### src/rtl/seg7_pkg.sv
// Shared definitions for the 7-segment scan driver.
//   SEG_TABLE : 16-entry hex-to-segment table, active-high, bit order gfedcba
//   hex2seg   : decode one nibble into its segment pattern
package seg7_pkg;

  localparam logic [6:0] SEG_TABLE [16] = '{
    7'h3F, 7'h06, 7'h5B, 7'h4F, 7'h66, 7'h6D, 7'h7D, 7'h07,
    7'h7F, 7'h6F, 7'h77, 7'h7C, 7'h39, 7'h5E, 7'h79, 7'h71
  };

  function automatic logic [6:0] hex2seg(input logic [3:0] nib);
    return SEG_TABLE[nib];
  endfunction

endpackage

### src/rtl/seg7_prescaler.sv
// Terminal-count tick generator for the digit scan.
//   clk_i  : clock, rising edge
//   rst_i  : synchronous active-high reset, clears the count
//   en_i   : count enable; the count holds while low
//   tick_o : high in the cycle the count sits at DIV-1 with en_i high
module seg7_prescaler #(
  parameter int DIV = 100000
) (
  input  logic clk_i,
  input  logic rst_i,
  input  logic en_i,
  output logic tick_o
);

  localparam int CW = $clog2(DIV);

  logic [CW-1:0] cnt_q, cnt_d;

  assign tick_o = en_i && (cnt_q == CW'(DIV - 1));

  always_comb begin
    cnt_d = cnt_q;
    if (en_i) cnt_d = tick_o ? '0 : cnt_q + CW'(1);
  end

  always_ff @(posedge clk_i) begin
    if (rst_i) cnt_q <= '0;
    else       cnt_q <= cnt_d;
  end

endmodule

### src/rtl/seg7_scan_driver.sv
// Multiplexed 7-segment display driver with frame-synchronous data update.
//   clk, rst           : clock (rising edge), synchronous active-high reset
//   en                 : scan enable; low freezes the scan and darkens all digits
//   load               : strobe capturing data/blank/dp into the pending register
//   data, blank, dp    : nibble per digit, forced blank per digit, decimal point per digit
//   an, seg, dp_out    : registered digit enables, segments (gfedcba), decimal point
//   digit_idx          : current scan digit
//   frame_done         : one-cycle pulse in the cycle digit_idx wraps to 0
module seg7_scan_driver
  import seg7_pkg::*;
#(
  parameter int NUM_DIGITS  = 8,
  parameter int REFRESH_DIV = 100000,
  parameter int ACTIVE_LOW  = 1,
  parameter int LZ_SUPPRESS = 0
) (
  input  logic                          clk,
  input  logic                          rst,
  input  logic                          en,
  input  logic                          load,
  input  logic [4*NUM_DIGITS-1:0]       data,
  input  logic [NUM_DIGITS-1:0]         blank,
  input  logic [NUM_DIGITS-1:0]         dp,
  output logic [NUM_DIGITS-1:0]         an,
  output logic [6:0]                    seg,
  output logic                          dp_out,
  output logic [$clog2(NUM_DIGITS)-1:0] digit_idx,
  output logic                          frame_done
);

  localparam int   IW  = $clog2(NUM_DIGITS);
  localparam logic POL = (ACTIVE_LOW != 0);

  logic                    tick, wrap;
  logic [IW-1:0]           idx_q, idx_d;
  logic [4*NUM_DIGITS-1:0] pend_data_q, act_data_q;
  logic [NUM_DIGITS-1:0]   pend_blank_q, act_blank_q;
  logic [NUM_DIGITS-1:0]   pend_dp_q, act_dp_q;
  logic                    out_en_q;
  logic                    fd_q;
  logic [NUM_DIGITS-1:0]   an_q, an_d;
  logic [6:0]              seg_q, seg_d;
  logic                    dp_q, dp_d;

  // Decode scratch
  logic [4*NUM_DIGITS-1:0] upper;
  logic [3:0]              nib;
  logic                    suppress, lit;
  logic [NUM_DIGITS-1:0]   an_raw;
  logic [6:0]              seg_raw;
  logic                    dp_raw;

  seg7_prescaler #(
    .DIV(REFRESH_DIV)
  ) u_prescaler (
    .clk_i (clk),
    .rst_i (rst),
    .en_i  (en),
    .tick_o(tick)
  );

  assign wrap = tick && (idx_q == IW'(NUM_DIGITS - 1));

  always_comb begin
    idx_d = idx_q;
    if (tick) idx_d = wrap ? '0 : idx_q + IW'(1);
  end

  always_comb begin
    // Shifting the current digit down to bit 0 leaves exactly this nibble and
    // every higher one, so a zero result means "this and all above are 0".
    upper    = act_data_q >> {idx_q, 2'b00};
    nib      = upper[3:0];
    suppress = (LZ_SUPPRESS != 0) && (idx_q != '0) && (upper == '0);
    lit      = out_en_q && en && !act_blank_q[idx_q] && !suppress;
    an_raw   = lit ? (NUM_DIGITS'(1) << idx_q) : '0;
    seg_raw  = lit ? hex2seg(nib) : '0;
    dp_raw   = lit && act_dp_q[idx_q];
    an_d     = an_raw ^ {NUM_DIGITS{POL}};
    seg_d    = seg_raw ^ {7{POL}};
    dp_d     = dp_raw ^ POL;
  end

  // out_en_q keeps the outputs dark for one extra cycle after reset release.
  always_ff @(posedge clk) begin
    if (rst) begin
      idx_q        <= '0;
      pend_data_q  <= '0;
      pend_blank_q <= '0;
      pend_dp_q    <= '0;
      act_data_q   <= '0;
      act_blank_q  <= '0;
      act_dp_q     <= '0;
      out_en_q     <= 1'b0;
      fd_q         <= 1'b0;
      an_q         <= {NUM_DIGITS{POL}};
      seg_q        <= {7{POL}};
      dp_q         <= POL;
    end else begin
      idx_q    <= idx_d;
      out_en_q <= 1'b1;
      fd_q     <= wrap;
      if (load) begin
        pend_data_q  <= data;
        pend_blank_q <= blank;
        pend_dp_q    <= dp;
      end
      if (wrap) begin
        act_data_q  <= load ? data  : pend_data_q;
        act_blank_q <= load ? blank : pend_blank_q;
        act_dp_q    <= load ? dp    : pend_dp_q;
      end
      an_q  <= an_d;
      seg_q <= seg_d;
      dp_q  <= dp_d;
    end
  end

  assign an         = an_q;
  assign seg        = seg_q;
  assign dp_out     = dp_q;
  assign digit_idx  = idx_q;
  assign frame_done = fd_q;

endmodule

### config.mk
export PLATFORM = asap7
export DESIGN_NAME = seg7_scan_driver
export DESIGN_NICKNAME = d
export VERILOG_FILES = /design/src/rtl/seg7_pkg.sv /design/src/rtl/seg7_prescaler.sv /design/src/rtl/seg7_scan_driver.sv
export SDC_FILE = /design/constraint.sdc
export NUM_CORES = 1
export LEC_CHECK = 0
export ABC_CLOCK_PERIOD_IN_PS = 300
export BUFFER_PORTS_ARGS = -buffer_cell BUFx4_ASAP7_75t_R
export CORE_UTILIZATION = 45
export CORNER = BC
export CTS_BUF_LIST = BUFx16f_ASAP7_75t_R
export DETAILED_ROUTE_END_ITERATION = 10
export MAX_ROUTING_LAYER = M5
export PLACE_DENSITY = 0.66
export RECOVER_POWER = 25
export SKIP_CTS_REPAIR_TIMING = 1
export SLEW_MARGIN = 30
export SYNTH_ARGS = -nofsm -noshare
export SYNTH_HDL_FRONTEND = slang
export SYNTH_SLANG_ARGS = --single-unit
### constraint.sdc
# times in ps, capacitances in fF
create_clock -name clk -period 300 [get_ports clk]
set_input_delay 0 -clock clk [delete_from_list [all_inputs] [get_ports clk]]
set_output_delay 0 -clock clk [all_outputs]
set_load 2 [all_outputs]
### asap7_excerpts/config.mk
# Some lines of asap7/config.mk
# A value set with ?= is a default, which the design's own settings replace.
export DONT_USE_CELLS          = *x1p*_ASAP7* *xp*_ASAP7*
export DONT_USE_CELLS          += SDF* ICG*
export IO_PLACER_H             ?= M4
export IO_PLACER_V             ?= M5
export PLACE_DENSITY ?= 0.60
export MIN_ROUTING_LAYER       ?= M2
export MIN_CLK_ROUTING_LAYER   ?= M4
export MAX_ROUTING_LAYER       ?= M7
### asap7_excerpts/tech.lef
# Some lines of asap7/lef/asap7_tech_1x_201209.lef
LAYER M1
  TYPE ROUTING ;
  DIRECTION VERTICAL ;
  PITCH 0.036 ;
  WIDTH 0.018 ;
END M1
LAYER M2
  TYPE ROUTING ;
  DIRECTION HORIZONTAL ;
  WIDTH 0.018 ;
  PITCH 0.045 0.036 ;
END M2
LAYER M3
  TYPE ROUTING ;
  DIRECTION VERTICAL ;
  PITCH 0.036 ;
  WIDTH 0.018 ;
END M3
LAYER M4
  TYPE ROUTING ;
  DIRECTION HORIZONTAL ;
  PITCH 0.048 ;
  WIDTH 0.024 ;
END M4
LAYER M5
  TYPE ROUTING ;
  DIRECTION VERTICAL ;
  PITCH 0.048 ;
  WIDTH 0.024 ;
END M5
LAYER M6
  TYPE ROUTING ;
  DIRECTION HORIZONTAL ;
  PITCH 0.064 ;
  WIDTH 0.032 ;
END M6
LAYER M7
  TYPE ROUTING ;
  DIRECTION VERTICAL ;
  PITCH 0.064 ;
  WIDTH 0.032 ;
  TYPE ROUTING ;
  DIRECTION VERTICAL ;
END M7
# Some lines of asap7/lef/asap7sc7p5t_28_R_1x_220121a.lef
SITE asap7sc7p5t
  CLASS CORE ;
  SIZE 0.054 BY 0.270 ;
END asap7sc7p5t
### asap7_excerpts/setRC.tcl
# Some lines of asap7/setRC.tcl
# Resistance in kohm and capacitance in fF, per um of wire. Final timing uses extracted values instead.
set_layer_rc -layer M2 -resistance 4.62311E-02 -capacitance 1.84542E-01
set_layer_rc -layer M3 -resistance 3.63251E-02 -capacitance 1.53955E-01
set_layer_rc -layer M4 -resistance 2.03083E-02 -capacitance 1.89434E-01
set_layer_rc -layer M5 -resistance 1.93005E-02 -capacitance 1.71593E-01
set_layer_rc -layer M6 -resistance 1.18619E-02 -capacitance 1.76146E-01
set_layer_rc -layer M7 -resistance 1.25311E-02 -capacitance 1.47030E-01
set_wire_rc -signal -resistance 3.23151E-02 -capacitance 1.73323E-01
set_wire_rc -clock -resistance 5.13971E-02 -capacitance 1.44549E-01
### asap7_excerpts/cells.lib
/* An excerpt, not the whole library; the values are those that the flow read. It holds, for a
   selection of cell families, the type with the most total area after synthesis (run 1). It also
   covers part of the worst setup path after synthesis (run 1). Some of that path's arcs have their
   delay table, in full. All files have the units and conditions of the first. Everything else is
   left out. */
/* asap7/lib/NLDM/asap7sc7p5t_AO_RVT_FF_nldm_211120.lib.gz */
library (asap7sc7p5t_AO_RVT_FF_nldm_211120) {
  delay_model : table_lookup;
  capacitive_load_unit (1,ff);
  leakage_power_unit : "1pW";
  time_unit : "1ps";
  voltage_unit : "1V";
  nom_temperature : 0;
  nom_voltage : 0.77;
  operating_conditions (PVT_0P77V_0C) {
    process : 1;
    temperature : 0;
    voltage : 0.77;
  }
  lu_table_template (delay_template_7x7_x1) {
    variable_1 : input_net_transition;
    variable_2 : total_output_net_capacitance;
  }
  cell (AOI21x1_ASAP7_75t_R) {
    area : 0.11664;
    pin (Y) {
      direction : output;
      function : "(!A1 * !B) + (!A2 * !B)";
      timing () {
        related_pin : "A2";
        timing_sense : negative_unate;
        timing_type : combinational;
        cell_rise (delay_template_7x7_x1) {
          index_1 ("5, 10, 20, 40, 80, 160, 320");
          index_2 ("0.36, 0.72, 1.44, 2.88, 5.76, 11.52, 23.04");
          values ( \
            "6.61904, 7.57595, 9.43794, 13.1391, 20.4504, 35.0378, 64.2007", \
            "7.76555, 8.77546, 10.6628, 14.3608, 21.6687, 36.3202, 65.4578", \
            "9.39493, 10.5845, 12.7651, 16.7629, 24.143, 38.7732, 67.8957", \
            "11.7534, 13.1869, 15.8286, 20.4805, 28.7235, 43.594, 72.5818", \
            "15.2158, 17.0023, 20.3459, 26.1667, 36.0269, 52.7429, 82.5106", \
            "20.6427, 22.9044, 27.1395, 34.3163, 46.5634, 66.3428, 100.886", \
            "29.273, 32.1719, 37.6842, 47.0505, 62.379, 87.3435, 128.041" \
          );
        }
      }
    }
    pin (A1) {
      direction : input;
      capacitance : 1.23979;
      rise_capacitance : 1.22328;
      fall_capacitance : 1.23979;
    }
    pin (A2) {
      direction : input;
      capacitance : 1.08977;
      rise_capacitance : 1.08884;
      fall_capacitance : 1.08977;
    }
    pin (B) {
      direction : input;
      capacitance : 1.24162;
      rise_capacitance : 1.24162;
      fall_capacitance : 1.23913;
    }
  }
  cell (AOI22x1_ASAP7_75t_R) {
    area : 0.1458;
    leakage_power () {
      value : 122.703;
    }
    pin (Y) {
      direction : output;
      function : "(!A1 * !B1) + (!A1 * !B2) + (!A2 * !B1) + (!A2 * !B2)";
    }
    pin (A1) {
      direction : input;
      capacitance : 1.19891;
      rise_capacitance : 1.19891;
      fall_capacitance : 1.18192;
    }
    pin (A2) {
      direction : input;
      capacitance : 1.33496;
      rise_capacitance : 1.33496;
      fall_capacitance : 1.33453;
    }
    pin (B1) {
      direction : input;
      capacitance : 1.10319;
      rise_capacitance : 1.10246;
      fall_capacitance : 1.10319;
    }
    pin (B2) {
      direction : input;
      capacitance : 1.24856;
      rise_capacitance : 1.23395;
      fall_capacitance : 1.24856;
    }
  }
}
/* asap7/lib/NLDM/asap7sc7p5t_INVBUF_RVT_FF_nldm_220122.lib.gz */
library (asap7sc7p5t_INVBUF_RVT_FF_nldm_211120) {
  lu_table_template (delay_template_7x7_x1) {
    variable_1 : input_net_transition;
    variable_2 : total_output_net_capacitance;
  }
  cell (BUFx4f_ASAP7_75t_R) {
    area : 0.11664;
    pin (Y) {
      direction : output;
      function : "A";
      timing () {
        related_pin : "A";
        timing_sense : positive_unate;
        timing_type : combinational;
        cell_fall (delay_template_7x7_x1) {
          index_1 ("5, 10, 20, 40, 80, 160, 320");
          index_2 ("2.88, 5.76, 11.52, 23.04, 46.08, 92.16, 184.32");
          values ( \
            "12.8191, 15.0062, 18.7808, 25.7411, 39.3084, 66.2967, 120.204", \
            "14.5053, 16.6978, 20.4654, 27.4395, 41.0018, 67.9863, 121.897", \
            "17.5658, 19.7144, 23.497, 30.4303, 44.0261, 70.997, 124.906", \
            "22.1217, 24.4244, 28.3201, 35.3996, 48.9658, 75.9369, 129.852", \
            "28.497, 30.9928, 35.071, 42.2038, 55.8164, 82.6524, 136.587", \
            "37.385, 40.1285, 44.4614, 51.7337, 65.3104, 92.2917, 146.166", \
            "50.1911, 53.2921, 58.1079, 65.806, 79.5884, 106.472, 160.174" \
          );
        }
      }
    }
    pin (A) {
      direction : input;
      capacitance : 1.08995;
      rise_capacitance : 1.08995;
      fall_capacitance : 1.08939;
    }
  }
}
/* asap7/lib/NLDM/asap7sc7p5t_SIMPLE_RVT_FF_nldm_211120.lib.gz */
library (asap7sc7p5t_SIMPLE_RVT_FF_nldm_250407) {
  cell (NAND2x1_ASAP7_75t_R) {
    area : 0.08748;
    cell_leakage_power : 73.0228;
    leakage_power () {
      value : 73.0228;
    }
    pin (Y) {
      direction : output;
      function : "(!A) + (!B)";
    }
    pin (A) {
      direction : input;
      capacitance : 1.07898;
      rise_capacitance : 1.07898;
      fall_capacitance : 1.04531;
    }
    pin (B) {
      direction : input;
      capacitance : 1.08055;
      rise_capacitance : 1.07894;
      fall_capacitance : 1.08055;
    }
  }
}
/* asap7/lib/NLDM/asap7sc7p5t_SEQ_RVT_FF_nldm_220123.lib */
library (asap7sc7p5t_SEQ_RVT_FF_nldm_220123) {
  cell (DFFHQNx1_ASAP7_75t_R) {
    area : 0.2916;
    leakage_power () {
      value : 150.698;
    }
    pin (QN) {
      direction : output;
      function : "IQN";
    }
    pin (CLK) {
      direction : input;
      capacitance : 0.52201;
      rise_capacitance : 0.517449;
      fall_capacitance : 0.52201;
    }
    pin (D) {
      direction : input;
      capacitance : 0.62135;
      rise_capacitance : 0.62135;
      fall_capacitance : 0.619256;
    }
    ff (IQN,IQNN) {
      clocked_on : "CLK";
      next_state : "!D";
    }
  }
}
# Word level (Yosys, flattened, before mapping)
# Memory sizes are Yosys's and may differ from the RTL's.
# Cells that the tools add are included.
[op_classes]
n_addsub = 2
order_cmp = 2
bitwise_logic = 4
reduce_logical = 6
shifts = 2
mux = 14
eq_ne = 2
[ops]
columns = ["op", "n"]
rows = [
  ["$mux 32", 1],
  ["$shr 32x5->4", 1],
  ["$mux 8", 3],
  ["$mux 7", 3],
  ["$add 17x1->17 const B", 1],
  ["$eq 17x17->1 const B", 1],
  ["$mux 17", 1],
  ["$not 8->8", 1],
  ["$shl 1x3->8 const A", 1],
  ["$not 7->7", 1],
  ["$bmux 1 s3", 2],
  ["$ge 5x5->1 const B", 1],
  ["$logic_and 1x1->1", 5],
  ["$not 4->5", 1],
  ["$lt 3x4->1 const B", 1],
  ["$add 3x1->3 const B", 1],
  ["$eq 3x3->1 const B", 1],
  ["$mux 1", 3],
  ["$mux 3", 1],
  ["$logic_not 1->1", 1],
  ["$not 1->1", 1],
]
[totals]
mem_count = 1
mem_bits_ro = 112
register_bits = 134
[mem_list]
columns = ["memory", "depth", "word_bits", "rd", "rd_ports_with_merged_regs", "wr", "line", "rtl"]
rows = [
  ["(name not given)", 16, 7, 1, 0, 0, "seg7_pkg.sv:12", "return SEG_TABLE[nib];"],
]

# Depth between registers and ports, before layout
# Gate-level depths: netlist (run 1).
[logic_depth]
word_depth = 7
ltp_mapped = 9
depth_no_buf = 6

# Cells and area by module
# A second synthesis (run 1) with hierarchy kept.
[hier_totals]
cells_unflattened = 672
hier_area_um2 = 87.917
[modules_own_cells]
columns = ["mod", "instances", "area_each_um2", "cells_each", "seq_area_each_um2"]
rows = [
  ["seg7_scan_driver", 1, 73.396, 557, 34.117],
  ["seg7_prescaler", 1, 14.522, 115, 4.957],
]

# Least setup slack after synthesis (run 1)
# OpenSTA, ideal clock, no wires.
[synth_timing]
path_kind = "reg2reg"
startpoint = "register idx_q[1] (netlist: digit_idx[1])"
endpoint = "register seg_q[0] (netlist: seg[0])"
n_path_buf = 2
setup_time_ps = 15.1
required_time_ps = 284.9
arrival_ps = 206.4
path_stages_with_launch = 9
setup_slack_ps = 78.5
cell_sequence = "DFFHQNx1 -> BUFx4f -> BUFx3 -> AND2x2 -> AO21x1 -> AOI21x1 -> AND2x2 -> XNOR2x2 -> AO211x2"
[synth_via]
elab_chain_cells = 7
word_cells_on_any_way = 11
[synth_lines]
columns = ["element", "line", "rtl"]
rows = [
  ["start: declaration", "seg7_scan_driver.sv:35", "logic [IW-1:0] idx_q, idx_d;"],
  ["start signal: assignment", "seg7_scan_driver.sv:100", "idx_q <= idx_d;"],
  ["$shr 32x5->4", "seg7_scan_driver.sv:72", "upper = act_data_q >> {idx_q, 2'b00};"],
  ["$not 4->5 (not written as such)", "seg7_pkg.sv:12", ""],
  ["$mem_v2 16x7", "n/a", ""],
  ["$mux 7 (not written as such) (2 in a row)", "seg7_pkg.sv:12", ""],
  ["$mux 7 (*)", "seg7_scan_driver.sv:77", "seg_raw = lit ? hex2seg(nib) : '0;"],
  ["$not 7->7 (no line) (*)", "n/a", ""],
  ["end signal: assignment", "seg7_scan_driver.sv:97", "seg_q <= {7{POL}};"],
  ["end signal: assignment", "seg7_scan_driver.sv:114", "seg_q <= seg_d;"],
  ["end: declaration", "seg7_scan_driver.sv:42", "logic [6:0] seg_q, seg_d;"],
]
# Mark *: on every way between the ends. The rest lies on a longest branch, timed or not. The select of a mux whose other input is x is not followed.
# A chain may end at the register's enable or synchronous reset.

# Worst setup path after layout (run 1)
[layout_timing]
startpoint = "register u_prescaler.cnt_q[1]"
endpoint = "register act_data_q[11]"
[layout_via]
elab_chain_cells = 3
[layout_lines]
columns = ["element", "line", "rtl"]
rows = [
  ["start: declaration", "seg7_prescaler.sv:17", "logic [CW-1:0] cnt_q, cnt_d;"],
  ["start signal: assignment", "seg7_prescaler.sv:28", "else cnt_q <= cnt_d;"],
  ["$eq 17x17->1", "seg7_prescaler.sv:19", "assign tick_o = en_i && (cnt_q == CW'(DIV - 1));"],
  ["$logic_and 1x1->1", "seg7_prescaler.sv:19", ""],
  ["$logic_and 1x1->1", "seg7_scan_driver.sv:62", "assign wrap = tick && (idx_q == IW'(NUM_DIGITS - 1));"],
  ["end signal: assignment", "seg7_scan_driver.sv:109", "act_data_q <= load ? data : pend_data_q;"],
  ["end: declaration", "seg7_scan_driver.sv:36", "logic [4*NUM_DIGITS-1:0] pend_data_q, act_data_q;"],
]
# Every way passes these cells.

# The excerpt's cells in the synthesized netlist (run 1)
[synth_cell_usage]
columns = ["cell_type", "n", "total_area_um2"]
rows = [
  ["DFFHQNx1", 134, 39.074],
  ["AOI22x1", 50, 7.290],
  ["NAND2x1", 67, 5.861],
  ["AOI21x1", 4, 0.467],
  ["BUFx4f", 4, 0.467],
  ["other types (31)", 378, 32.368],
  ["total", 637, 85.526],
]

# Cell delays on the worst setup path before layout (run 1)
# OpenSTA, ideal clock, no wires.
[synth_launch]
path_kind = "reg2reg"
launch_clock_arrival_ps = 0.0
[synth_arcs]
columns = ["cell_type", "arc", "edges", "input_slew_ps", "fanout", "load_cap_fF", "arc_delay_ps", "t_out_ps"]
rows = [
  ["DFFHQNx1", "CLK -> QN", "rise -> fall", 0.0, 7, 5.36, 47.7, 47.7],
  ["BUFx4f", "A -> Y", "fall -> fall", 36.3, 10, 8.50, 25.4, 73.1],
  ["BUFx3", "A -> Y", "fall -> fall", 14.8, 10, 5.64, 19.5, 92.5],
  ["AND2x2", "B -> Y", "fall -> fall", 12.7, 1, 0.63, 15.2, 107.7],
  ["AO21x1", "B -> Y", "fall -> fall", 5.6, 1, 1.09, 16.2, 123.9],
  ["AOI21x1", "A2 -> Y", "fall -> rise", 9.1, 3, 2.99, 14.4, 138.4],
  ["AND2x2", "B -> Y", "rise -> rise", 22.9, 7, 5.24, 25.3, 163.7],
  ["XNOR2x2", "B -> Y", "rise -> rise", 19.7, 1, 0.94, 23.5, 187.2],
  ["AO211x2", "A2 -> Y", "rise -> rise", 7.6, 1, 0.62, 19.2, 206.4],
]
[synth_capture]
arrival_ps = 206.4
required_time_ps = 284.9
setup_slack_ps = 78.5

==> results.md, run 1 <==
Timing:
- The final number of max-transition violations is 0.
- The setup TNS after final layout is 0 ps.
- The achievable frequency is 4.20 GHz.
- The worst-margin pin slew is 319 ps.
- Setup violations remaining at the end of the flow were counted as 0.
- The fraction of the cycle the final worst path needs is 79.5%.
- Setup repair after global routing left no endpoint under its margin.
- Across the routed clock network, the largest skew measured is 16.0 ps.
- The number of hold-slack violations in the final timing report was 0.
- The headroom to the max-slew limit is 0.406%.
- The final critical delay including setup and external delays is between 200 and 250 ps.

Floorplanning:
- The starting density of the core is 46.2%.
- Measured along the y axis, the die boundary spans between 15 and 20 µm.
- In this run the core area contains 50 standard-cell rows.
- The I/O pin total is 72.
- The floorplan die area is 249 µm².
- Measured along the x axis, the die boundary spans ~16 µm.
- The area of the core is 185 µm².

Min path:
- The worst hold-check path type is input port to register.
- Along the worst hold path, the cell count comes to 6.
- The end of the worst hold path is pend_dp_q[3]$_SDFF_PP0_.
- The worst hold path begins at dp[3].

Critical path:
- The required arrival time at the worst endpoint is 335 ps.
- The highest net fanout along the worst path is 28.
- The slack of the worst reg-to-reg path is just over 60 ps.
- The startpoint identified for the worst register-to-register timing path is u_prescaler.cnt_q[1]$_SDFFE_PP0P_.
- The library cell contributing the largest single delay on the critical path is OR5x1_ASAP7_75t_R.
- The worst setup path startpoint is u_prescaler.cnt_q[1]$_SDFFE_PP0P_.
- The arrival time at the worst endpoint is 273 ps.
- The maximum cell stage delay along the critical path is 51 ps.
- The nature of the critical path endpoint is a register.
- The number of cells on the worst reg-to-reg path is 6.
- STA classifies the critical path startpoint as a register.
- The worst setup path is of the register to register kind.
- The end of the worst register-to-register path is act_data_q[11]$_SDFFE_PP0P_.
- Walking the worst path, the cells encountered are OR2x2, OR5x1, NOR2x2, NAND3x2, BUFx3, AOI22x1.

Global routing:
- Entering global routing, the biggest net connects 97 pins.
- The first global-routing pass estimated roughly 2.4 mm of wire.
- The all-layer global routing usage is 9.65%.
- After global routing the overflow that remains totals 0.
- The number of global-route vias before repair is roughly 5400.

Clocking:
- The CTS root buffer is BUFx16f_ASAP7_75t_R.
- Clock latency on the worst-skew pair, taken at its later pin, is approximately 57 ps.
- In this run the number of H-tree levels came out at 4.
- The clock tree from TritonCTS is built.
- The clock drives 134 sinks.
- The number of buffers on the longest clock path is 2.
- Clock-pin slew was measured on the worst setup and hold paths at roughly 9.5 ps.
- The number of buffers created by CTS is 17.

Detailed routing:
- The total number of vias is 5743.
- The residual antenna-violating net count after detailed routing is 0.
- After detailed routing, the number of vias per cell comes to 6.30.
- The number of remaining DRC errors is 0.
- After detailed routing, the average wire length per cell comes to 1.60 µm.
- The number of iterations in the first detailed-routing pass is 4.
- The total length of routed wires is 1.46 mm.
- In this run, the number of DRC markers left after iteration 0 of detailed routing was 125.

Synth:
- The average instance in the mapped netlist occupies 0.134 µm².
- The mapped netlist covers 85.5 µm².
- The number of storage elements in the synthesis netlist is 134.
- The fraction of the yosys area taken by sequential cells is 45.7%.
- After synthesis, the netlist uses 36 different library cells.
- The synthesized instance count is around 640.
- The number of nets in the synthesized netlist is between 600 and 700.
- For this run, the number of Yosys warnings is 1.

Placement:
- The total half-perimeter wirelength after legalization and detailed placement is a little over 1 mm.
- The routability congestion estimate is 0.608.
- The placed instances occupy a cell area of about 93 µm².
- Input and output buffers added on the ports amount to 71.

Power and ir drop:
- For this design the ratio of total power to cell area is 16200 nW/µm².
- The worst supply voltage drop on vdd is around 5.6 mV.
- The static leakage power is 72.3 nW.

Run status:
- The run finished with clean final reports.

Layout:
- The top cell types in the final layout, fill and taps aside, are DFFHQNx1_ASAP7_75t_R (134), BUFx2_ASAP7_75t_R (105), INVx1_ASAP7_75t_R (85).
- In the final design database the tool counted 851 nets.
- The area growth from synthesis to layout is 25.8%.
- The library cell used most frequently in the layout, excluding fill and tap cells, is DFFHQNx1_ASAP7_75t_R.
- After routing the design area is 108 µm².
- The repair_antennas step left the layout with diodes totalling 0.
- The fraction of final layout cells sized beyond drive strength 1 is 41.5%.

Job:
- Max-cap violations in this run came to 0.
[worst max path at each step]
stage / end / slack (ps) / cells after the start
6_report: act_data_q[11]$_SDFFE_PP0P_ / 62 / 6
5_1_grt: act_data_q[11]$_SDFFE_PP0P_ / 55 / 6
4_1_cts: seg[3]$_SDFF_PP1_ / 64 / 7
3_5_place_dp: seg[3]$_SDFF_PP1_ / 63 / 7
3_3_place_gp: seg[3]$_SDFF_PP1_ / 67 / 7
2_1_floorplan: seg[0]$_SDFF_PP1_ / 79 / 8
[registers in the layout (all words and copies together) (netlist names)]
signal / flops
pend_blank_q: 8
frame_done: 1
act_dp_q: 8
pend_dp_q: 8
out_en_q: 1
act_blank_q: 8
seg: 7
digit_idx: 3
act_data_q: 32
u_prescaler.cnt_q: 17
dp_out: 1
an: 8
pend_data_q: 32
[cell usage after synthesis]
library cell | number | share of area (%)
INVx1_ASAP7_75t_R | 81 | 4.1
MAJx2_ASAP7_75t_R | 1 | 0.15
AND2x2_ASAP7_75t_R | 26 | 2.7
NAND3x2_ASAP7_75t_R | 1 | 0.34
AOI22x1_ASAP7_75t_R | 50 | 8.5
AND3x1_ASAP7_75t_R | 15 | 1.5
NAND2x1_ASAP7_75t_R | 67 | 6.9
DFFHQNx1_ASAP7_75t_R | 134 | 46
OR5x1_ASAP7_75t_R | 3 | 0.41
OA222x2_ASAP7_75t_R | 1 | 0.20
NOR2x2_ASAP7_75t_R | 1 | 0.17
AO33x2_ASAP7_75t_R | 1 | 0.17
BUFx2_ASAP7_75t_R | 28 | 2.4
BUFx3_ASAP7_75t_R | 7 | 0.72
AO21x1_ASAP7_75t_R | 59 | 6.0
OR4x1_ASAP7_75t_R | 6 | 0.72
AND4x1_ASAP7_75t_R | 10 | 1.2
AO211x2_ASAP7_75t_R | 5 | 1.4
OAI21x1_ASAP7_75t_R | 3 | 0.41
AOI21x1_ASAP7_75t_R | 4 | 0.55
INVx3_ASAP7_75t_R | 1 | 0.085
OA21x2_ASAP7_75t_R | 7 | 0.84
OA211x2_ASAP7_75t_R | 12 | 1.6
BUFx4f_ASAP7_75t_R | 4 | 0.55
BUFx6f_ASAP7_75t_R | 1 | 0.17
INVx2_ASAP7_75t_R | 1 | 0.068
NOR2x1_ASAP7_75t_R | 9 | 0.92
AO221x1_ASAP7_75t_R | 4 | 0.68
OR2x2_ASAP7_75t_R | 57 | 5.8
XOR2x2_ASAP7_75t_R | 4 | 0.75
AND2x4_ASAP7_75t_R | 1 | 0.17
AO22x1_ASAP7_75t_R | 1 | 0.15
XNOR2x2_ASAP7_75t_R | 5 | 0.94
NAND2x2_ASAP7_75t_R | 1 | 0.17
OR3x1_ASAP7_75t_R | 25 | 2.6
AO31x2_ASAP7_75t_R | 1 | 0.27
[layout make-up]
cell class,count,area [µm²]
clock buffer,19,6.09
inverter,83,3.67
fill,932,77.6
tap,100,2.92
sequential,134,39.1
timing repair buffer,183,15.6
clock inverter,13,0.744
multi-input combinational,380,39.5
[worst max-delay path, delay by kind of cell (launching register included)]
family,cells,cell delay [ps]
buf+inv,1,38
flops,1,43
simple gates,4,105
compound gates,1,22
[per-layer routing]
layer / share of wire [%] / wire, µm / GRT usage (%)
M4: 5.2 / 76 / 2.70
M7: 0 / 0 / -
M3: 50 / 726 / 14.7
M2: 41 / 596 / 15.9
M5: 4.2 / 62 / 2.99
M6: 0 / 0 / -
[report_power, final]
part,switching (W),internal [W],leakage (nW)
clock network,0.000309,0.000596,6.60
registers,0.00000527,0.000695,21.3
logic,0.0000584,0.0000777,44.4
total,0.000373,0.00137,72.3
[logic make-up after synthesis]
logic type / count (synthesis) / share of synthesized area [%]
and+or+nand+nor: 222 / 23.5
AOI/OAI and AO/OA: 148 / 20.8
DFF: 134 / 45.7
buffers and inverters: 123 / 8.11
xor gates and xnor gates: 9 / 1.69
adders and majority gates: 1 / 0.153
[metrics by stage]
stage	hold WS [ps]	utilization (%)	std cells	setup slack [ps]	total power (W)
after global routing	-0.0155	58.1	912	55.2	0.00178
final	0.165	58.1	912	61.6	0.00174
after global placement	34.3	50.4	777	66.8	0.000820
after CTS	-17.1	54.1	809	64.4	0.00171
after floorplan	15.4	-	637	78.5	0.000788
after detailed placement	34.6	50.4	777	63.2	0.000822
Note: power is estimated with default switching activity, not from simulation.
==> inputs of run 2 (changes only) <==
ABC_CLOCK_PERIOD_IN_PS = 240   (was 300)
clock period = 240 ps   (was 300 ps; I/O delays follow)
==> run 2 against run 1 <==
- first-iteration DRC count is 24% higher
- fmax is 2.6% higher
- sequential power increased by 25%
- highest routed layer unchanged
- register-to-register slack worse by 54 ps
- routed wire length grew 2.9%
- final area increased by 0.85%
- clock-buffer cell count up 1
- combinational power up 23%
- setup slack worse by 54 ps
- non-clock buffer count increased by 4
- critical path depth up 1
==> results.md, run 2 (synthesis gave the netlist of run 1 again) <==
Run status:
- The flow ran to the end, and the final reports show no timing, DRC or antenna violations.

Global routing:
- Global routing consumed, over all layers together, 9.79% of the routing resources.
- The global-route wire length before repair is 2.45 mm.
- The number of global-route vias before repair is 5412.
- The global-route congestion overflow total is 0.
- The pin count of the biggest net entering global routing is slightly above 50.

Timing:
- The worst path uses between 90% and 100% of the clock period.
- In the final timing run, aggregate negative setup slack is 0 ps.
- The final number of max-transition violations was 0.
- The worst-margin pin slew is 169 ps.
- The total of endpoints with negative setup slack in the final report is 0.
- The headroom to the max-slew limit is 47.3%.
- Setup repair after global routing left no endpoint under its margin.
- Based on the critical path, the design can be clocked at up to about 4.3 GHz.
- Subtracting the final worst setup slack from the clock period gives 232 ps.
- The number of hold-slack violations in the final timing report was 0.
- The maximum clock skew at final layout is 7.40 ps.

Clocking:
- The CTS root buffer is BUFx16f_ASAP7_75t_R.
- Clock tree synthesis inserted a total of 17 buffers.
- The clock tree synthesis step divided the H-tree into 4 levels.
- In this run the deepest clock path goes through 2 buffers.
- TritonCTS built the clock tree.
- The TritonCTS sink count is 134.
- After clock tree synthesis, the clock-pin slew on the worst setup and hold paths is 9 ps.
- The clock reaches the later pin of the worst-skew pair after 49 ps.

Critical path:
- STA classifies the critical path endpoint as a register.
- The highest net fanout along the worst path is 30.
- The arrival time at the worst endpoint is 271 ps.
- Data on the critical path is required at its endpoint by 279 ps.
- The worst setup path is of the register to register kind.
- The signal on the critical path passes through BUFx6f, OR2x2, OA211x2, AO21x1, OR2x2, AND4x1, OR5x1.
- The library cell contributing the largest single delay on the critical path is DFFHQNx1_ASAP7_75t_R.
- The startpoint class of the critical path is a register.
- The dominant cell type by count on the critical path is OR2x2_ASAP7_75t_R.
- The maximum cell stage delay along the critical path is ~45 ps.

Detailed routing:
- For this block, the initial DRC count from the detailed router was 155.
- The via density per instance is 6.24.
- The number of remaining DRC errors is 0.
- The number of iterations in the first detailed-routing pass is 4.
- The routed design has 1.51 mm of wire.
- The residual antenna-violating net count after detailed routing is 0.
- Dividing the detail-routed wire length by the instance count gives 1.64 µm.
- The routed layout has 5713 vias.

Job:
- Across the run, the number of max-cap violations was 0.

Layout:
- The area growth from synthesis to layout is 26.9%.
- The post-route netlist has 42.3% of its cells at a drive strength greater than 1.
- The final design area excluding fillers is approximately 110 µm².
- The filler cells instantiated in the layout total 946.
- The footprint of the multi-input gates is 39.5 µm².
- The antenna diode count is 0.
- The largest registers in the layout are act_data_q x32, pend_data_q x32, u_prescaler.cnt_q x17.
- The final design utilization is 58.6%.
- The library cell used most frequently in the layout, excluding fill and tap cells, is DFFHQNx1_ASAP7_75t_R.
- The top cell types in the final layout, fill and taps aside, are DFFHQNx1_ASAP7_75t_R (134), BUFx2_ASAP7_75t_R (103), INVx1_ASAP7_75t_R (81).
- The area taken by flip-flops and latches is 39.1 µm².
- The post-layout net count is 855.

Placement:
- Summed over all nets, the half-perimeter wirelength after detailed placement is 1.07 mm.
- Input and output buffers added on the ports amount to 71.
- The placed instance area is approximately 94 µm².
- The routability congestion estimate is between 0.6 and 0.7.

Floorplanning:
- The vertical die dimension is 15.8 µm.
- The starting density of the core is between 40% and 50%.
- The floorplan die area is between 200 and 250 µm².
- The number of rows created at floorplan is 50.
- The area of the core is 185 µm².
- The die is 15.8 µm wide.
- In this run the count of I/O pins placed on the die edge is roughly 70.

Power and ir drop:
- The worst supply voltage drop on vdd is between 8 and 9 mV.
- The power density relative to cell area is 20500 nW/µm².
- The total power of the final layout is 0.00223 W.
- Summed over all cells, the static leakage comes to about 74 nW.

Min path:
- The tightest min-delay check is of the input port to register type.
-- run 2: stage by stage --
stage | std cells | worst slack, ps | hold slack, ps
2_1_floorplan | 637 | 18.5 | 15.4
3_3_place_gp | 784 | 15.2 | 34.1
3_5_place_dp | 784 | 12.2 | 34.3
4_1_cts | 816 | 10.6 | -19.3
5_1_grt | 916 | 2.27 | 0.879
6_report | 916 | 7.76 | 1.58
-- run 2: worst paths after layout --
| check | to | start | slack [ps] | depth (start not counted) |
|---|---|---|---|---|
| min reg2reg | act_dp_q[4]$_SDFFE_PP0P_ | act_dp_q[4]$_SDFFE_PP0P_ | 35 | 1 |
| min | pend_dp_q[7]$_SDFF_PP0_ | dp[7] | 2 | 5 |
| max reg2reg | seg[3]$_SDFF_PP1_ | digit_idx[1]$_SDFFE_PP0P_ | 8 | 7 |
| max | seg[3]$_SDFF_PP1_ | digit_idx[1]$_SDFFE_PP0P_ | 8 | 7 |
-- run 2: per-layer routing --
metal	vias to the layer above	routed length (µm)	track usage, %
M2	3033	628	17.1
M5	0	52	2.61
M7	-	0	-
M3	182	749	14.7
M1	2444	-	-
M4	54	75	2.40
M6	0	0	-
-- run 2: power breakdown --
part | switching [W] | internal [W]
Sequential | 0.00000642 | 0.000869
Clock | 0.000404 | 0.000779
Combinational | 0.0000736 | 0.0000934
Total | 0.000484 | 0.00174
-- run 2: layout make-up --
class | count | share of cell area [%]
Inverter | 83 | 3.39
Timing Repair Buffer | 187 | 14.8
Tap cell | 100 | 2.69
Clock inverter | 12 | 0.766
Clock buffer | 20 | 5.91
Multi-Input combinational cell | 380 | 36.4
Sequential cell | 134 | 36.0
-- run 2: critical path: cells and delay by family, from the launching register on --
kind	cells	cell delay [ps]
buffers and inverters	1	24
AND/OR/NAND/NOR	4	99
flip-flops	1	45
AO/OA/AOI/OAI	2	49
==> inputs of run 3 (changes only) <==
ABC_CLOCK_PERIOD_IN_PS = 280   (was 240)
TNS_END_PERCENT = 10   (was unset)
clock period = 280 ps   (was 240 ps; I/O delays follow)
==> run 3 against run 2 <==
- the run now ends with hold timing unresolved
- sequential share of layout area grew 0.41 points
- utilization shrank 0.65 points
- clock skew shrank 0.057 ps
- critical path type unchanged
==> results.md, run 3 (synthesis gave the netlist of run 1 again) <==
Floorplanning:
- The floorplan step defined a die boundary enclosing 249 µm².
- From left edge to right edge, the die measures 15.8 µm.
- The I/O pin total is around 70.
- Measured along the y axis, the die boundary spans ~16 µm.
- The number of rows created at floorplan is 50.
- The area of the core is 185 µm².
- For this configuration, the core starts out at a cell density of 46.2%.

Detailed routing:
- The count of routing violations after the opening detailed-route iteration is ~140.
- The total number of vias is between 5000 and 6000.
- The via density per instance is roughly 6.2.
- For this run, design rule violations remaining after detail routing come to 0.
- The first detailed-routing pass ran for 4 iterations.
- The total length of routed wires is 1.42 mm.
- The average wire per standard cell is between 1.5 and 2 µm.
- The detail route stage leaves a number of antenna-violating nets equal to 0.

Clocking:
- After clock tree synthesis, the clock-pin slew on the worst setup and hold paths is 9 ps.
- The CTS H-tree depth is 4.
- No sink is reached through more buffers than the 2 on the longest clock path.
- For this design, the sink count on the clock tree is ~130.
- Buffers inserted during clock tree synthesis total 17.
- The CTS root buffer is BUFx16f_ASAP7_75t_R.
- The clock network latency to the later pin of the worst-skew pair is between 40 and 50 ps.
- TritonCTS built the clock tree.

Layout:
- The fraction of final layout cells sized beyond drive strength 1 is 41.4%.
- The layout has roughly 910 filler cells.
- The antenna diode count is 0.
- The area growth from synthesis to layout is 25.5%.
- The area taken by flip-flops and latches is 39.1 µm².
- The most common cell after layout, fill and taps aside is DFFHQNx1_ASAP7_75t_R.
- The multi-input combinational cells in the finished layout cover a total of 39.5 µm².
- In the final layout, the registers with the most flip-flops are act_data_q x32, pend_data_q x32, u_prescaler.cnt_q x17.
- In the layout the commonest cells are DFFHQNx1_ASAP7_75t_R (134), BUFx2_ASAP7_75t_R (99), INVx1_ASAP7_75t_R (82).
- The post-layout net count is about 840.

Critical path:
- At the worst endpoint, the arrival time is approximately 280 ps.
- The worst setup path is captured at a register.
- The highest net fanout along the worst path is 34.
- The critical path in this run is classified as register to register.
- The startpoint class of the critical path is a register.
- The required arrival time at the worst endpoint is 314 ps.
- The length in cells of the worst reg-to-reg path is 7.

Global routing:
- The global-route congestion overflow total is 0.
- The number of global-route vias before repair is between 5000 and 6000.
- Entering global routing, the biggest net connects 91 pins.
- Across every metal layer, demand over resource in global routing totals under 10%.
- The global-route wire length before repair is 2.37 mm.

Timing:
- Static timing analysis puts the maximum clock frequency at roughly 4.1 GHz.
- The number of hold-slack violations in the final timing report is 1.
- The final critical delay including setup and external delays is 242 ps.
- The tightest hold path in the finished design has a slack of -0.0893 ps.
- Headroom to the max-slew limit came out at 9.75%.
- The worst-margin pin slew is 289 ps.
- The total of endpoints with negative setup slack in the final report is 0.
- Across the routed clock network, the largest skew measured is 7.34 ps.
- Setup repair after global routing left no endpoint under its margin.
- The final number of max-transition violations is 0.
- Of the available clock period, the critical path in the final layout requires 86.5%.
- The setup TNS after final layout is 0 ps.

Power and ir drop:
- The analysis attributes to cell leakage a power of 72.2 nW.
- The worst supply voltage drop on vdd is 6.95 mV.
- For this design the ratio of total power to cell area is 17500 nW/µm².
- Power comes to 0.00188 W.

Placement:
- The total half-perimeter wirelength after legalization and detailed placement is between 1 and 1.5 mm.
- The count of input and output buffers is 71.
- At the end of routability-driven placement, the weighted congestion stood at 0.609.

Run status:
- The final reports fail on hold timing.
- The flow ran to the end, but the final reports show violations.

Min path:
- The min-delay analysis places its worst path in the category input port to register.
- The depth of the worst hold-timing path is 5.

Job:
- Across the run, the number of max-cap violations was 0.
[run 3: cell count changes in the layout (fill, tap and decap cells not counted)]
| cell | delta |
|---|---|
| INVx3_ASAP7_75t_R | -1 |
| INVx6_ASAP7_75t_R | +1 |
| INVx1_ASAP7_75t_R | +1 |
| BUFx6f_ASAP7_75t_R | -1 |
| BUFx16f_ASAP7_75t_R | -1 |
| BUFx4_ASAP7_75t_R | -1 |
| BUFx2_ASAP7_75t_R | -4 |
| BUFx3_ASAP7_75t_R | -5 |
[run 3: final cells by class]
type | instances | area share, %
multi-input cells | 380 | 36.8
flip-flops and latches | 134 | 36.4
well taps | 100 | 2.72
repair buffers | 176 | 14.1
inverters | 83 | 3.42
clock buffers | 19 | 5.68
clock inverters | 13 | 0.856
[run 3: per-layer routing]
| metal | part of all wire (%) | vias up | track usage [%] | wire length [µm] |
|---|---|---|---|---|
| M1 | - | 2422 | - | - |
| M2 | 42 | 2995 | 16.4 | 598 |
| M3 | 49 | 187 | 14.3 | 702 |
| M4 | 5.0 | 51 | 2.43 | 71 |
| M5 | 3.5 | 0 | 2.43 | 50 |
| M6 | 0 | 0 | - | 0 |
| M7 | 0 | - | - | 0 |
[run 3: worst paths after layout]
kind / startpoint / endpoint / slack, ps
setup / recovery: digit_idx[1]$_SDFFE_PP0P_ / seg[5]$_SDFF_PP1_ / 38
hold / removal: data[30] / pend_data_q[30]$_SDFF_PP0_ / -0.09
setup reg to reg: digit_idx[1]$_SDFFE_PP0P_ / seg[5]$_SDFF_PP1_ / 38
hold reg to reg: act_data_q[15]$_SDFFE_PP0P_ / act_data_q[15]$_SDFFE_PP0P_ / 35
[run 3: report_power, final]
group	switching (W)	internal (W)
Sequential	0.00000566	0.000745
Clock	0.000346	0.000638
Combinational	0.0000616	0.0000809
Total	0.000413	0.00146
[run 3: worst max-delay path, cell delays in order (launching register included)]
cell and delay (ps):
DFFHQNx1_ASAP7_75t_R 50, BUFx6f_ASAP7_75t_R 25, OR2x2_ASAP7_75t_R 25, OA211x2_ASAP7_75t_R 26
AO21x1_ASAP7_75t_R 22, NOR2x1_ASAP7_75t_R 28, AND2x2_ASAP7_75t_R 19, AO221x1_ASAP7_75t_R 20
[run 3: per-stage QoR]
step / instances / cell area [µm²] / util [%] / hold slack, ps / worst slack [ps]
finish: 905 / 107 / 58.0 / -0.0893 / 37.9
global route: 905 / 107 / 58.0 / 0.128 / 31.0
CTS: 809 / 100 / 54.2 / -22.2 / 36.5
detailed placement: 777 / 93.4 / 50.4 / 34.8 / 38.9
global placement: 777 / 93.4 / 50.4 / 34.6 / 44.1
floorplan: 637 / 85.5 / - / 15.4 / 58.5
